`src/rtl/ir_nec_decoder.sv`:
```
// NEC infrared remote frame decoder.
// Times falling edges in prescaled ticks; decodes leader, 32 data bits and repeat codes.
module ir_nec_decoder #(
  parameter int TICK_DIV = 120,
  parameter int LEAD_MIN = 1300,
  parameter int LEAD_MAX = 1400,
  parameter int RPT_MIN  = 1080,
  parameter int RPT_MAX  = 1170,
  parameter int ZERO_MIN = 100,
  parameter int ZERO_MAX = 125,
  parameter int ONE_MIN  = 210,
  parameter int ONE_MAX  = 240,
  parameter int TIMEOUT  = 1500
) (
  input  logic        clk,
  input  logic        rst,
  input  logic        neg_edge,
  output logic [15:0] ir_addr,
  output logic [7:0]  ir_cmd,
  output logic        frame_valid,
  output logic        repeat_valid,
  output logic        frame_err,
  output logic        busy
);

  typedef enum logic [1:0] {IDLE, SYNC, DATA} state_t;

  localparam int PW = (TICK_DIV > 1) ? $clog2(TICK_DIV) : 1;
  localparam logic [PW-1:0] PRE_TOP = PW'(TICK_DIV - 1);
  localparam logic [10:0] T_LMIN = 11'(LEAD_MIN);
  localparam logic [10:0] T_LMAX = 11'(LEAD_MAX);
  localparam logic [10:0] T_RMIN = 11'(RPT_MIN);
  localparam logic [10:0] T_RMAX = 11'(RPT_MAX);
  localparam logic [10:0] T_ZMIN = 11'(ZERO_MIN);
  localparam logic [10:0] T_ZMAX = 11'(ZERO_MAX);
  localparam logic [10:0] T_OMIN = 11'(ONE_MIN);
  localparam logic [10:0] T_OMAX = 11'(ONE_MAX);
  localparam logic [10:0] T_TO   = 11'(TIMEOUT);

  state_t        state, state_d;
  logic [PW-1:0] presc;
  logic [10:0]   ival;
  logic          tick, tmo;
  logic [31:0]   shreg, shreg_d, sh_shift;
  logic [4:0]    bcnt, bcnt_d;
  logic          have, have_d;
  logic [15:0]   addr_d;
  logic [7:0]    cmd_d;
  logic          fv_d, rv_d, fe_d;
  logic          is_lead, is_rpt, is_zero, is_one, chk_ok;

  assign tick = (presc == PRE_TOP);
  assign tmo  = (ival == T_TO);

  // ival saturates, so an edge after a long gap sees TIMEOUT
  always_ff @(posedge clk or posedge rst) begin
    if (rst) begin
      presc <= '0;
      ival  <= '0;
    end else if (neg_edge) begin
      presc <= '0;
      ival  <= '0;
    end else begin
      presc <= tick ? '0 : presc + PW'(1);
      if (tick && !tmo)
        ival <= ival + 11'd1;
    end
  end

  assign is_lead = (ival >= T_LMIN) && (ival <= T_LMAX);
  assign is_rpt  = (ival >= T_RMIN) && (ival <= T_RMAX);
  assign is_zero = (ival >= T_ZMIN) && (ival <= T_ZMAX);
  assign is_one  = (ival >= T_OMIN) && (ival <= T_OMAX);

  assign sh_shift = {is_one, shreg[31:1]};
  assign chk_ok   = (sh_shift[31:24] == ~sh_shift[23:16]);

  always_comb begin
    state_d = state;
    shreg_d = shreg;
    bcnt_d  = bcnt;
    have_d  = have;
    addr_d  = ir_addr;
    cmd_d   = ir_cmd;
    fv_d    = 1'b0;
    rv_d    = 1'b0;
    fe_d    = 1'b0;
    unique case (state)
      IDLE: begin
        if (neg_edge)
          state_d = SYNC;
      end
      SYNC: begin
        if (neg_edge) begin
          unique case (1'b1)
            is_lead: begin
              state_d = DATA;
              bcnt_d  = '0;
            end
            is_rpt: begin
              rv_d    = have;
              state_d = IDLE;
            end
            default: ;
          endcase
        end else if (tmo) begin
          state_d = IDLE;
        end
      end
      DATA: begin
        if (neg_edge) begin
          if (is_zero || is_one) begin
            shreg_d = sh_shift;
            bcnt_d  = bcnt + 5'd1;
            if (bcnt == 5'd31) begin
              state_d = IDLE;
              if (chk_ok) begin
                addr_d = sh_shift[15:0];
                cmd_d  = sh_shift[23:16];
                fv_d   = 1'b1;
                have_d = 1'b1;
              end else begin
                fe_d   = 1'b1;
                have_d = 1'b0;
              end
            end
          end else begin
            fe_d    = 1'b1;
            state_d = SYNC;
          end
        end else if (tmo) begin
          fe_d    = 1'b1;
          have_d  = 1'b0;
          state_d = IDLE;
        end
      end
      default: state_d = IDLE;
    endcase
  end

  always_ff @(posedge clk or posedge rst) begin
    if (rst) begin
      state        <= IDLE;
      shreg        <= '0;
      bcnt         <= '0;
      have         <= 1'b0;
      ir_addr      <= '0;
      ir_cmd       <= '0;
      frame_valid  <= 1'b0;
      repeat_valid <= 1'b0;
      frame_err    <= 1'b0;
    end else begin
      state        <= state_d;
      shreg        <= shreg_d;
      bcnt         <= bcnt_d;
      have         <= have_d;
      ir_addr      <= addr_d;
      ir_cmd       <= cmd_d;
      frame_valid  <= fv_d;
      repeat_valid <= rv_d;
      frame_err    <= fe_d;
    end
  end

  assign busy = (state == SYNC) || (state == DATA);

endmodule

```
`config.mk`:
```
export PLATFORM = asap7
export DESIGN_NAME = ir_nec_decoder
export DESIGN_NICKNAME = d
export VERILOG_FILES = /design/src/rtl/ir_nec_decoder.sv
export SDC_FILE = /design/constraint.sdc
export NUM_CORES = 1
export LEC_CHECK = 0
export ABC_AREA = 1
export ABC_CLOCK_PERIOD_IN_PS = 279
export BUFFER_PORTS_ARGS = -buffer_cell BUFx2_ASAP7_75t_R
export CORE_ASPECT_RATIO = 1.25
export CORE_MARGIN = 2
export CORE_UTILIZATION = 62
export CORNER = BC
export CTS_CLUSTER_DIAMETER = 30
export DETAILED_ROUTE_END_ITERATION = 8
export GPL_TIMING_DRIVEN = 0
export HOLD_SLACK_MARGIN = 3.0
export PLACE_DENSITY_LB_ADDON = 0.25
export REMOVE_ABC_BUFFERS = 1
export SKIP_CTS_REPAIR_TIMING = 1
export SLEW_MARGIN = 30
export SYNTH_ARGS = -nofsm -noshare
export SYNTH_HDL_FRONTEND = slang
export SYNTH_SLANG_ARGS = --single-unit
```
`constraint.sdc`:
```
# times in ps, capacitances in fF
create_clock -name clk -period 279 [get_ports clk]
set_input_delay 41.85 -clock clk [delete_from_list [all_inputs] [get_ports clk]]
set_output_delay 41.85 -clock clk [all_outputs]
set_load 2 [all_outputs]
```
==> results list, run 1 <==
- Status: complete, no violations
* Filler cell count: 586
- Filler-free cell count of the finished design: 753
- Total routed wire length on the M2 layer: 431 µm
- For this run, the number of Yosys warnings is 1.
- The initialized floorplan defines 45 standard-cell rows.
- For this run, the register share of the synthesized area comes to 42.4%.
- M4 layer wire length in the routed design: 88 µm
- Crit-path leading delay family: simple AND/OR/NAND/NOR gates
- The final count of pins violating max slew came to 0.
- The critical path goes through NAND2x2 -> NOR2x1 -> NOR2x2 -> NOR3x1 -> OAI21x1 -> BUFx6f -> BUFx6f -> BUFx10 -> NOR2x1 -> AO21x1.
- Largest area contributor in the synthesized netlist: DFFASRHQNx1_ASAP7_75t_R
- Cells with a size suffix above 1 make up 21.6% of the layout.
* Power density over the cells: 8380 nW/µm²
- Root buffer cell: BUFx4_ASAP7_75t_R
- The routed design has 1230 µm of wire.
* Worst slew margin relative to its limit: 67.2%
- The routed layout has 4662 vias.
- Post-Synthesis Mean Instance Area: 0.141 µm²
* DIE HEIGHT: 16.3 µm
- At the pin with the least slew margin, the transition time is 105 ps.
- Critical-path maximum fanout: 16
- CTS H-Tree Depth: 3
* Instance count after placement with tap cells included: 720
- After layout, the worst path uses 95.8% of the clock period.
* Number of distinct library cells after synthesis: 31
- The first global-routing pass estimated 1980 µm of wire.
- Average via count per standard cell: 6.19
- Kind of end point of the critical path: flip-flop
* Global-route usage over all layers: 6.52%
- Buffers plus inverters on the worst setup path: 3
- The number of antenna diodes in the final layout is 0.
* Clock input transition at the sequential cells of the worst setup and hold paths: 19 ps
- Minimum clock period: 267 ps
- I/O pin count: 31
- Clock Path Buffers: 2
* Highest achievable clock rate: 3740 MHz
* Worst Clk Skew: 3.34 ps
- The worst register-to-register path has a setup slack of 12 ps.
* First DRT Iteration DRCs: 110
- Synth Register Bits: 84
- TritonCTS clock tree: done
* Die boundary width: 13.8 µm
- Post-synth top area share: 42.4%
- The initial utilization of the core area, before any placement, comes to 63.3%.
- Crit Reg-Reg Startpoint: ival[2]
- Routability-driven placement finished with a final weighted congestion of 0.539.
* Area of all placed cells without fillers: 85.6 µm²
* Gate count of the mapped netlist: 532
- Ranked by total cell area, the synthesized netlist is headed by DFFASRHQNx1_ASAP7_75t_R (42%), NOR2x1_ASAP7_75t_R (7.3%), OAI21x1_ASAP7_75t_R (6.7%).
- Depth of the worst register-to-register path: 10
- Die Footprint: 226 µm²
- At the later pin of the worst-skew pair, clock insertion delay measures 48 ps.
* Area after DPL: 81.9 µm²
* Core Footprint: 119 µm²
* Largest net degree at the start of global routing: 44
- Summed over all nets, wire length on M3 after detailed routing comes to 691 µm.
- The hold violation count in the final report is 0.
* Final number of setup-violating endpoints: 0
- Worst ir drop on vdd: 0.00334 V
* Worst R2R End: shreg[3]
- For this run, the slowest stage of the critical path takes 67 ps.
* Worst path arrival time: 311 ps
- Clock tree synthesis found a total of 84 sinks.
* Number of clock buffers inserted by TritonCTS: 9
- The first TritonRoute pass finished after 2 iterations.
- Maxcap violations: 0
- Startpoint types: flip-flop
- The number of global-route vias before repair is 4429.
- In the routed design, unresolved DRC markers number 0.
* NumNets Final: 661
- At the worst endpoint, the required time is 322 ps.
* Final HPWL from detailed placement: 874 µm
- Number of routed nets with antenna violations: 0
* Type of the worst setup path: reg -> reg
- Crit path max-delay cell type: DFFASRHQNx1_ASAP7_75t_R
- Mapped cell area: 75.2 µm²
- Detail-routed net length per standard cell: 1.63 µm
- Setup repair after global routing left no endpoint under its margin.
- Input and output buffers added on the ports amount to 30.
- Worst min path class: in -> async
- For this run the aggregate overflow at the end of global routing stands at 0.
* Synth-to-Final Area Change: 13.8%
- For this design the static power due to leakage is 0.0440 µW.
## Yosys cell counts, drive strengths merged
| library cell | number |
|---|---|
| AO22 | 4 |
| NAND3 | 29 |
| NOR3 | 3 |
| AO21 | 40 |
| XOR2 | 11 |
| AND3 | 18 |
| INV | 99 |
| AND2 | 11 |
| AND4 | 1 |
| AOI21 | 11 |
| OAI21 | 43 |
| NOR2 | 70 |
| OR4 | 2 |
| OR2 | 2 |
| DFFASRHQN | 84 |
| NAND2 | 75 |
| AOI22 | 1 |
| BUF | 22 |
| OA21 | 5 |
| TIEHI | 1 |
## placed cells by master, fill, tap and decap left out, types with 2 or more instances in the layout
cell type                instances
NOR2x2_ASAP7_75t_R               8
BUFx4_ASAP7_75t_R                9
NAND2x2_ASAP7_75t_R             29
BUFx10_ASAP7_75t_R               2
NOR2x1_ASAP7_75t_R              63
TIEHIx1_ASAP7_75t_R             84
BUFx12_ASAP7_75t_R               2
INVx3_ASAP7_75t_R                5
BUFx2_ASAP7_75t_R               31
AO22x1_ASAP7_75t_R               4
INVx2_ASAP7_75t_R                3
BUFx3_ASAP7_75t_R               10
OR2x2_ASAP7_75t_R                2
AO21x1_ASAP7_75t_R              40
AND3x1_ASAP7_75t_R              18
AND2x2_ASAP7_75t_R              11
AOI21x1_ASAP7_75t_R             11
OAI21x1_ASAP7_75t_R             43
OA21x2_ASAP7_75t_R               5
NAND2x1_ASAP7_75t_R             47
INVx1_ASAP7_75t_R               92
XOR2x2_ASAP7_75t_R              11
DFFASRHQNx1_ASAP7_75t_R         84
INVx5_ASAP7_75t_R                3
BUFx6f_ASAP7_75t_R               8
NAND3x1_ASAP7_75t_R             28
NOR3x1_ASAP7_75t_R               3
## worst max path at each step
stage	end	slack, ps	startpoint	depth (start not counted)
after detailed placement	ir_cmd[3]	-40	ival[9]	8
final	shreg[3]	12	ival[2]	10
after global routing	shreg[4]	2	ival[2]	10
after global placement	ir_cmd[3]	-212	ival[9]	8
after CTS	ir_cmd[3]	-43	ival[9]	8
after floorplan	ir_addr[0]	-159	ival[9]	8
## area by class of cell
| cell class | instances | area (µm²) | share of cell area [%] |
|---|---|---|---|
| Tap cell | 90 | 2.62 | 3.07 |
| Timing Repair Buffer | 51 | 4.96 | 5.79 |
| Clock inverter | 4 | 0.350 | 0.409 |
| Timing Repair inverter | 1 | 0.0875 | 0.102 |
| Sequential cell | 84 | 31.8 | 37.2 |
| Multi-Input combinational cell | 328 | 36.1 | 42.1 |
| Clock buffer | 12 | 1.46 | 1.70 |
| Tie cell | 84 | 3.67 | 4.29 |
| Inverter | 99 | 4.52 | 5.28 |
## through the flow
stage	setup slack (ps)	util [%]	power, µW	hold WS, ps	TNS (ps)
global placement	-212	67.8	421	45.0	-7762
detailed placement	-40.3	69.0	424	45.6	-953
floorplan	-159	-	403	39.2	-5441
CTS	-43.1	70.5	721	10.4	-1068
global route	2.26	72.1	744	8.65	0
finish	11.7	72.1	717	8.70	0
## power breakdown
| group | switching (µW) | internal (µW) | total [µW] |
|---|---|---|---|
| combinational | 95.4 | 37.0 | 132 |
| sequential | 13.5 | 270 | 283 |
| clock | 162 | 139 | 302 |
## worst reg2reg max path, delay by kind of cell (launching register included)
| kind | cells | stage delay (ps) |
|---|---|---|
| flops | 1 | 67 |
| compound gates | 2 | 47 |
| buf+inv | 3 | 64 |
| simple gates | 5 | 85 |
## cells by family (layout without fill, tap and decap cells)
family,after synthesis,after routing,share of synthesized area [%]
xor+xnor,11,11,2.35
buf+inv,121,167,10.0
flops,84,84,42.4
compound gates,104,104,14.6
simple gates,211,213,30.6
other cells,1,84,0.0582
## per-layer routing
metal | share of wire, % | vias up | GRT usage [%]
M1 | - | 1811 | -
M2 | 35 | 2621 | 13.5
M3 | 56 | 208 | 14.8
M4 | 7.2 | 22 | 1.69
M5 | 1.4 | 0 | 1.42
M6 | 0 | 0 | 0
M7 | 0 | - | 0
## sequential cells by signal, summed over array words and instances, names as in the netlist, 2 cells and up
signal / count
state: 2
ir_addr: 16
shreg: 31
bcnt: 5
ir_cmd: 8
presc: 7
ival: 11
(Power assumes the default switching activity.)
==> run 2: changes to the inputs <==
- ABC_CLOCK_PERIOD_IN_PS: 279 -> 339
- clock period: 279 -> 339 ps (I/O delays scaled with it)
==> run 2 against run 1 <==
Against the previous run:
- combinational power shrank 17%
- flip-flop and latch count unchanged
- die area stayed put
- register-to-register slack gained 7 ps
- clock-buffer cell count stayed put
- fmax shrank 16%
==> results list, run 2 (synthesis gave the netlist of run 1 again) <==
* Highest achievable clock rate: 3130 MHz (-16%)
- The power density of the placed cells is 7060 nW/µm² (-16%).
* CP Launch Point: ival[9]
- The floorplan die height was 16.3 µm (unchanged).
* Proportion of power drawn by combinational gates: 18.4% (about the same)
- Worst slew margin relative to its limit: 58.8% (-8.4 points)
* Critical-path maximum fanout: 24 (+8)
- Clock tree synthesis selected as its root buffer the cell BUFx4_ASAP7_75t_R.
- Number of failing hold endpoints at the final stage: 0 (unchanged)
* Minimum clock period: 320 ps (+52.5 ps)
* GRT Residual Overflow: 0 (unchanged)
* Combined area of the multi-input logic cells: 35.8 µm² (-0.81%)
* Final WL: 1160 µm (-5.3%)
* Worst Slack Setup Final: 19.2 ps (+7.48 ps)
- Slew Limit Fails: 0 (unchanged)
- Clock Path Buffers: 2 (unchanged)
- The M4 wirelength from detailed routing was 75 µm (-15%).
- Startpoint types: flip-flop
- TritonCTS clock tree: done
* NumNets Final: 644 (-2.6%)
- The core area is 119 µm² (unchanged).
* Detail-routed net length per standard cell: 1.58 µm (-3.1%)
* Flip-flop count of the largest register, all copies and words added: 31 (unchanged)
* End-of-flow core utilization: 70.5% (-1.6 points)
* Kind of end point of the critical path: flip-flop
- The starting density of the core came to 63.3% (unchanged).
- The setup clock skew after layout was 3.19 ps (-0.150 ps).
- Die boundary width: 13.8 µm (unchanged)
- The total M3 wirelength after detailed routing is 658 µm (-4.8%).
- Most common library cell in the layout ignoring fill and taps: INVx1_ASAP7_75t_R
* Final HPWL from detailed placement: 874 µm (unchanged)
- The setup slack after placement was 19.7 ps (+60.0 ps).
* Crit Reg-Reg Startpoint: ival[9]
- On the critical path, the stage with the largest delay is an instance of NOR2x2_ASAP7_75t_R.
- Insertion delay of the later-clocked pin in the worst-skew pair: 49 ps (about the same)
* Setup TNS: 0 ps (unchanged)
- Fraction of power spent switching nets: 37.9% (+0.059 points)
* CP required: 383 ps (+61 ps)
* Number of clock buffers inserted by TritonCTS: 9 (unchanged)
* Worst ir drop on vdd: 0.00274 V (-18%)
- Synth-to-Final Area Change: 11.3%
* I/O pin count: 31 (unchanged)
- Worst path arrival time: 364 ps (+53 ps)
- Final number of setup-violating endpoints: 0 (unchanged)
- Global-route wire length before repair: 1980 µm (unchanged)
- The number of global-route vias before repair came to 4429 (unchanged).
- The via density per instance was 6.06 (-2.2%).
* Filler cell count: 597 (+1.9%)
* First DRT Iteration DRCs: 49 (-55%)
- Reg-to-reg setup timing slack: 19 ps (+7 ps)
- Fraction of final layout cells sized beyond drive strength 1: 19.5% (-2.1 points)
- The switching power came to 224 µW (-17%).
- The number of DRC violations after detailed routing was 0 (unchanged).
- The total routing resource utilization after global routing is 6.52% (unchanged).
- Antenna cell count: 0 (unchanged)
- Filler-free cell count of the finished design: 736 (-2.3%)
* Type of the worst setup path: reg -> reg
* Total routed wire length on the M2 layer: 413 µm (-4.2%)
- Status: complete, no violations
- The total design power was 591 µW (-18%).
- The library cells used most frequently in the layout, excluding fill and tap cells, are INVx1_ASAP7_75t_R (92), DFFASRHQNx1_ASAP7_75t_R (84), TIEHIx1_ASAP7_75t_R (84).
- Buffers on Ports: 30 (unchanged)
* Worst path cell trace: NAND2x2 -> NOR2x2 -> NAND2x2 -> NOR3x1 -> OAI21x1 -> NOR2x2 -> NAND3x1 -> NAND2x2
* Maxcap violations: 0 (unchanged)
* CTS H-Tree Depth: 3 (unchanged)
- The number of detailed-routing iterations run before antenna repair was 4 (+2).
- Die Footprint: 226 µm² (unchanged)
* Clock share of power: 42.1% (about the same)
* DR vias: 4458 (-4.4%)
* Top Registers: shreg: 31 flops, ir_addr: 16 flops, ival: 11 flops
* Clock input transition at the sequential cells of the worst setup and hold paths: 19 ps (about the same)
- Transition time at the pin with the least slew margin: 132 ps (+27.0 ps)
* Sequential group share of total power: 39.5% (about the same)
- The design internal power was 367 µW (-18%).
* Setup repair after global routing missed its margin: false
- Worst min path class: in -> async
- Register containing the most flip-flops in the final layout: shreg
- Longest individual stage delay on the worst path: 75 ps (+8 ps)
- The number of rows in the core area came to 45 (unchanged).
* Instance count after placement with tap cells included: 720 (unchanged)
- The share of the clock period used by the worst path after layout was 94.3% (-1.5 points).
- Most prevalent standard cell on the critical path: NAND2x2_ASAP7_75t_R
- The pin count of the biggest net entering global routing is 44 (unchanged).
* Num Clock Sinks: 84 (unchanged)
- FF+latch area: 31.8 µm² (unchanged)
* Leakage power summed over all cells: 0.0410 µW (-6.8%)
* Number of routed nets with antenna violations: 0 (unchanged)
- The global placer's final weighted congestion came to 0.539 (unchanged).
run 2: cell types whose count changed in the layout (fill, tap and decap cells not counted), sizes merged:
cell,previous run,this run
BUF,63,49
INV,104,103
NAND2,76,75
NOR2,71,70
run 2: final cells by class:
| class | count | share of cell area (%) |
|---|---|---|
| Multi-Input combinational cell | 326 | 42.7 |
| Clock buffer | 12 | 1.74 |
| Inverter | 99 | 5.35 |
| Tap cell | 90 | 3.14 |
| Sequential cell | 84 | 38.0 |
| Tie cell | 84 | 4.39 |
| Timing Repair Buffer | 37 | 4.18 |
| Clock inverter | 4 | 0.418 |
run 2: final timing paths:
kind / end / cells past startpoint
setup / recovery: ir_cmd[3] / 8
hold / removal: ir_addr[11] / 2
setup reg to reg: ir_cmd[3] / 8
hold reg to reg: ir_addr[2] / 3
max in group asynchronous: ival[7] / 3
min in group clk: ival[5] / 2
run 2: metal layers:
| layer | part of all wire (%) | vias to the layer above | GRT usage [%] |
|---|---|---|---|
| M3 | 57 | 170 | 14.8 |
| M1 | - | 1775 | - |
| M6 | 0 | 0 | 0 |
| M2 | 36 | 2493 | 13.5 |
| M5 | 1.4 | 0 | 1.42 |
| M7 | 0 | - | 0 |
| M4 | 6.4 | 20 | 1.69 |
run 2: per-stage QoR:
stage / hold slack [ps] / cell area, µm²
after floorplan: 43.5 / 75.7
after global placement: 45.0 / 80.5
after detailed placement: 45.6 / 81.9
after CTS: 19.4 / 83.7
after global routing: 17.6 / 83.7
final: 17.7 / 83.7
run 2: power groups by stage:
| stage | clock network, µW | logic, µW | registers, µW |
|---|---|---|---|
| final | 249 | 109 | 233 |
| after floorplan | 0 | 92.2 | 239 |
| after detailed placement | 0 | 109 | 240 |
| after CTS | 251 | 109 | 233 |
| after global placement | 0 | 106 | 240 |
| after global routing | 263 | 115 | 234 |
run 2: critical path: cells and delay by family (launching register included):
family          cells  cell delay, ps
compound gates      1              48
simple gates        7             184
flops               1              74
==> run 3: changes to the inputs <==
- ABC_CLOCK_PERIOD_IN_PS: 339 -> 305
- CORE_ASPECT_RATIO: 1.25 -> not set
- clock period: 339 -> 305 ps (I/O delays scaled with it)
==> run 3 against run 2 <==
Against the previous run:
- register-to-register slack got worse by 7 ps
- via count increased by 2.0%
- first-iteration DRC count increased by 88%
- power increased by 7.8%
- critical path type unchanged
- largest power group is now sequential cells
- highest routed layer unchanged
==> results list, run 3 (synthesis gave the netlist of run 1 again) <==
- Total net switching power: 256 µW (+15%)
* Leakage power summed over all cells: 0.0434 µW (+5.8%)
* Most common library cell in the layout ignoring fill and taps: INVx1_ASAP7_75t_R
* TritonCTS clock tree: done
- The smallest setup slack after layout came to 12.5 ps (-6.64 ps).
- Maxcap violations: 0 (unchanged)
- Root buffer cell: BUFx4_ASAP7_75t_R
- The floorplan die height was 15.0 µm (-8.0%).
- Top Registers: shreg: 31 flops, ir_addr: 16 flops, ival: 11 flops
- The clock latency at the later pin of the worst-skew pair was 48 ps (about the same).
- The setup slack after placement came to -6.77 ps (-26.5 ps).
- Ranked by flip-flop count, first place goes to shreg.
- The number of flip-flops under the largest register name was 31 (unchanged).
- The part of the total power dissipated in sequential elements was 40.6% (+1.1 points).
- The area of combinational cells with multiple inputs is 35.9 µm² (+0.41%).
- Row count: 40 (-11%)
- First drt pass iteration count: 4 (unchanged)
* End-of-flow core utilization: 72.0% (+1.5 points)
- Via count of the first global-routing pass: 4292 (-3.1%)
- The post-layout net count is 656 (+1.9%).
- The final count of pins violating max slew was 0 (unchanged).
- Clock Path Buffers: 2 (unchanged)
- Power density over the cells: 7510 nW/µm² (+6.4%)
- The CTS H-tree depth is 3 (unchanged).
* Worst min path class: in -> async
* Die Footprint: 225 µm² (-0.24%)
* Number of remaining DRC errors: 0 (unchanged)
- The max-slew headroom at the worst pin came to 60.2% (+1.5 points).
- STA classifies the critical path endpoint as a flip-flop.
- Cell internal pwr: 381 µW (+3.7%)
- Filler cell count: 586 (-1.8%)
- In the layout the commonest cells are INVx1_ASAP7_75t_R (92), DFFASRHQNx1_ASAP7_75t_R (84), TIEHIx1_ASAP7_75t_R (84).
- The total routing resource utilization after global routing was 6.55% (+0.027 points).
- Highest achievable clock rate: 3420 MHz (+9.4%)
- The share of post-route cells with drive strength above 1 was 21.0% (+1.5 points).
* Die boundary width: 15.0 µm (+8.4%)
- The routed length per placed instance came to 1.61 µm (+1.6%).
- The antenna diode count was 0 (unchanged).
- The data arrival time of the critical path came to 327 ps (-37 ps).
- Status: complete, no violations
* Startpoint types: flip-flop
- GRT Residual Overflow: 0 (unchanged)
- The count of input and output buffers came to 30 (unchanged).
* First DRT Iteration DRCs: 92 (+88%)
- Final number of setup-violating endpoints: 0 (unchanged)
- The worst voltage drop across the vdd grid is 0.00367 V (+34%).
- I/O pin count: 31 (unchanged)
- Reg-to-reg setup timing slack: 13 ps (-7 ps)
* Average via count per standard cell: 6.16 (+1.7%)
- Worst Clk Skew: 3.41 ps (+0.220 ps)
- The share of the clock period used by the worst path after layout came to 95.9% (+1.5 points).
* Fraction of power spent switching nets: 40.2% (+2.4 points)
- Transition time at the pin with the least slew margin: 127 ps (-4.73 ps)
* Proportion of power drawn by combinational gates: 19.2% (+0.8 points)
* Setup repair after global routing missed its margin: false
- The global placer's final weighted congestion is 0.533 (-1.0%).
- FF+latch area: 31.8 µm² (unchanged)
* Setup TNS: 0 ps (unchanged)
- Global-route wire length before repair: 2000 µm (+1.0%)
- The pin count of the biggest net entering global routing came to 33 (-25%).
- Num Clock Sinks: 84 (unchanged)
* Critical-path maximum fanout: 25 (+4.2%)
- The detailed-route via count is 4545 (+2.0%).
* Initial standard-cell utilization of the core: 63.8% (+0.51 points)
* Final WL: 1190 µm (+1.9%)
- Clock input transition at the sequential cells of the worst setup and hold paths: 21 ps (+2 ps)
- The TritonCTS buffer count came to 9 (unchanged).
- Clock share of power: 40.2% (-1.9 points)
- Number of failing hold endpoints at the final stage: 0 (unchanged)
- The HPWL reported at the end of detailed placement was 874 µm (about the same).
- CP required: 340 ps (-43 ps)
- The setup path with the least slack is of type reg -> reg.
- The final antenna-violating net count is 0 (unchanged).
- Synth-to-Final Area Change: 12.8%
- Minimum clock period: 292 ps (-27.4 ps)
* Core Footprint: 118 µm² (-0.80%)
* Overall Power: 637 µW (+7.8%)
## run 3: power groups by stage
stage	sequential (µW)	clock, µW	combinational [µW]
after floorplan	266	0	102
after global placement	267	0	118
after detailed placement	267	0	122
after CTS	259	258	123
after global routing	260	271	130
final	259	256	122
## run 3: area by class of cell
class	instances	share of cell area, %
Multi-Input combinational cell	327	42.3
Sequential cell	84	37.5
Timing Repair Buffer	48	5.81
Inverter	99	5.31
Tie cell	84	4.33
Tap cell	80	2.75
Clock buffer	10	1.29
Clock inverter	6	0.636
## run 3: layer usage
metal | vias to the layer above | routed length (µm) | GRT usage, %
M7 | - | 0 | 0
M6 | 0 | 0 | 0
M5 | 0 | 17 | 1.41
M4 | 25 | 78 | 1.62
M3 | 190 | 652 | 14.5
M2 | 2530 | 437 | 14.2
M1 | 1800 | - | -
## run 3: critical path, cell delays in order, from the launching register on
cell                     delay (ps)
DFFASRHQNx1_ASAP7_75t_R          62
BUFx3_ASAP7_75t_R                25
NOR2x2_ASAP7_75t_R               14
NAND2x2_ASAP7_75t_R               8
OAI21x1_ASAP7_75t_R               9
NOR2x2_ASAP7_75t_R               15
INVx2_ASAP7_75t_R                 8
AOI21x1_ASAP7_75t_R              28
NAND2x2_ASAP7_75t_R              66
OAI21x1_ASAP7_75t_R              18
NAND2x2_ASAP7_75t_R              13
## run 3: final timing paths
path	start	to	cells past startpoint
worst max-delay path	ival[4]	ir_cmd[4]	10
max in group asynchronous	rst	shreg[20]	3
min in group clk	neg_edge	ival[5]	2
worst max register to register	ival[4]	ir_cmd[4]	10
worst min register to register	ir_cmd[7]	ir_cmd[7]	3
worst min-delay path	rst	bcnt[3]	2
## run 3: per-stage QoR
stage	hold slack (ps)	instances	cell area, µm²
after detailed placement	45.4	711	82.0
final	7.69	738	84.8
after floorplan	43.1	593	75.7
after global routing	5.14	738	84.8
after CTS	6.92	727	83.6
after global placement	44.9	703	80.2
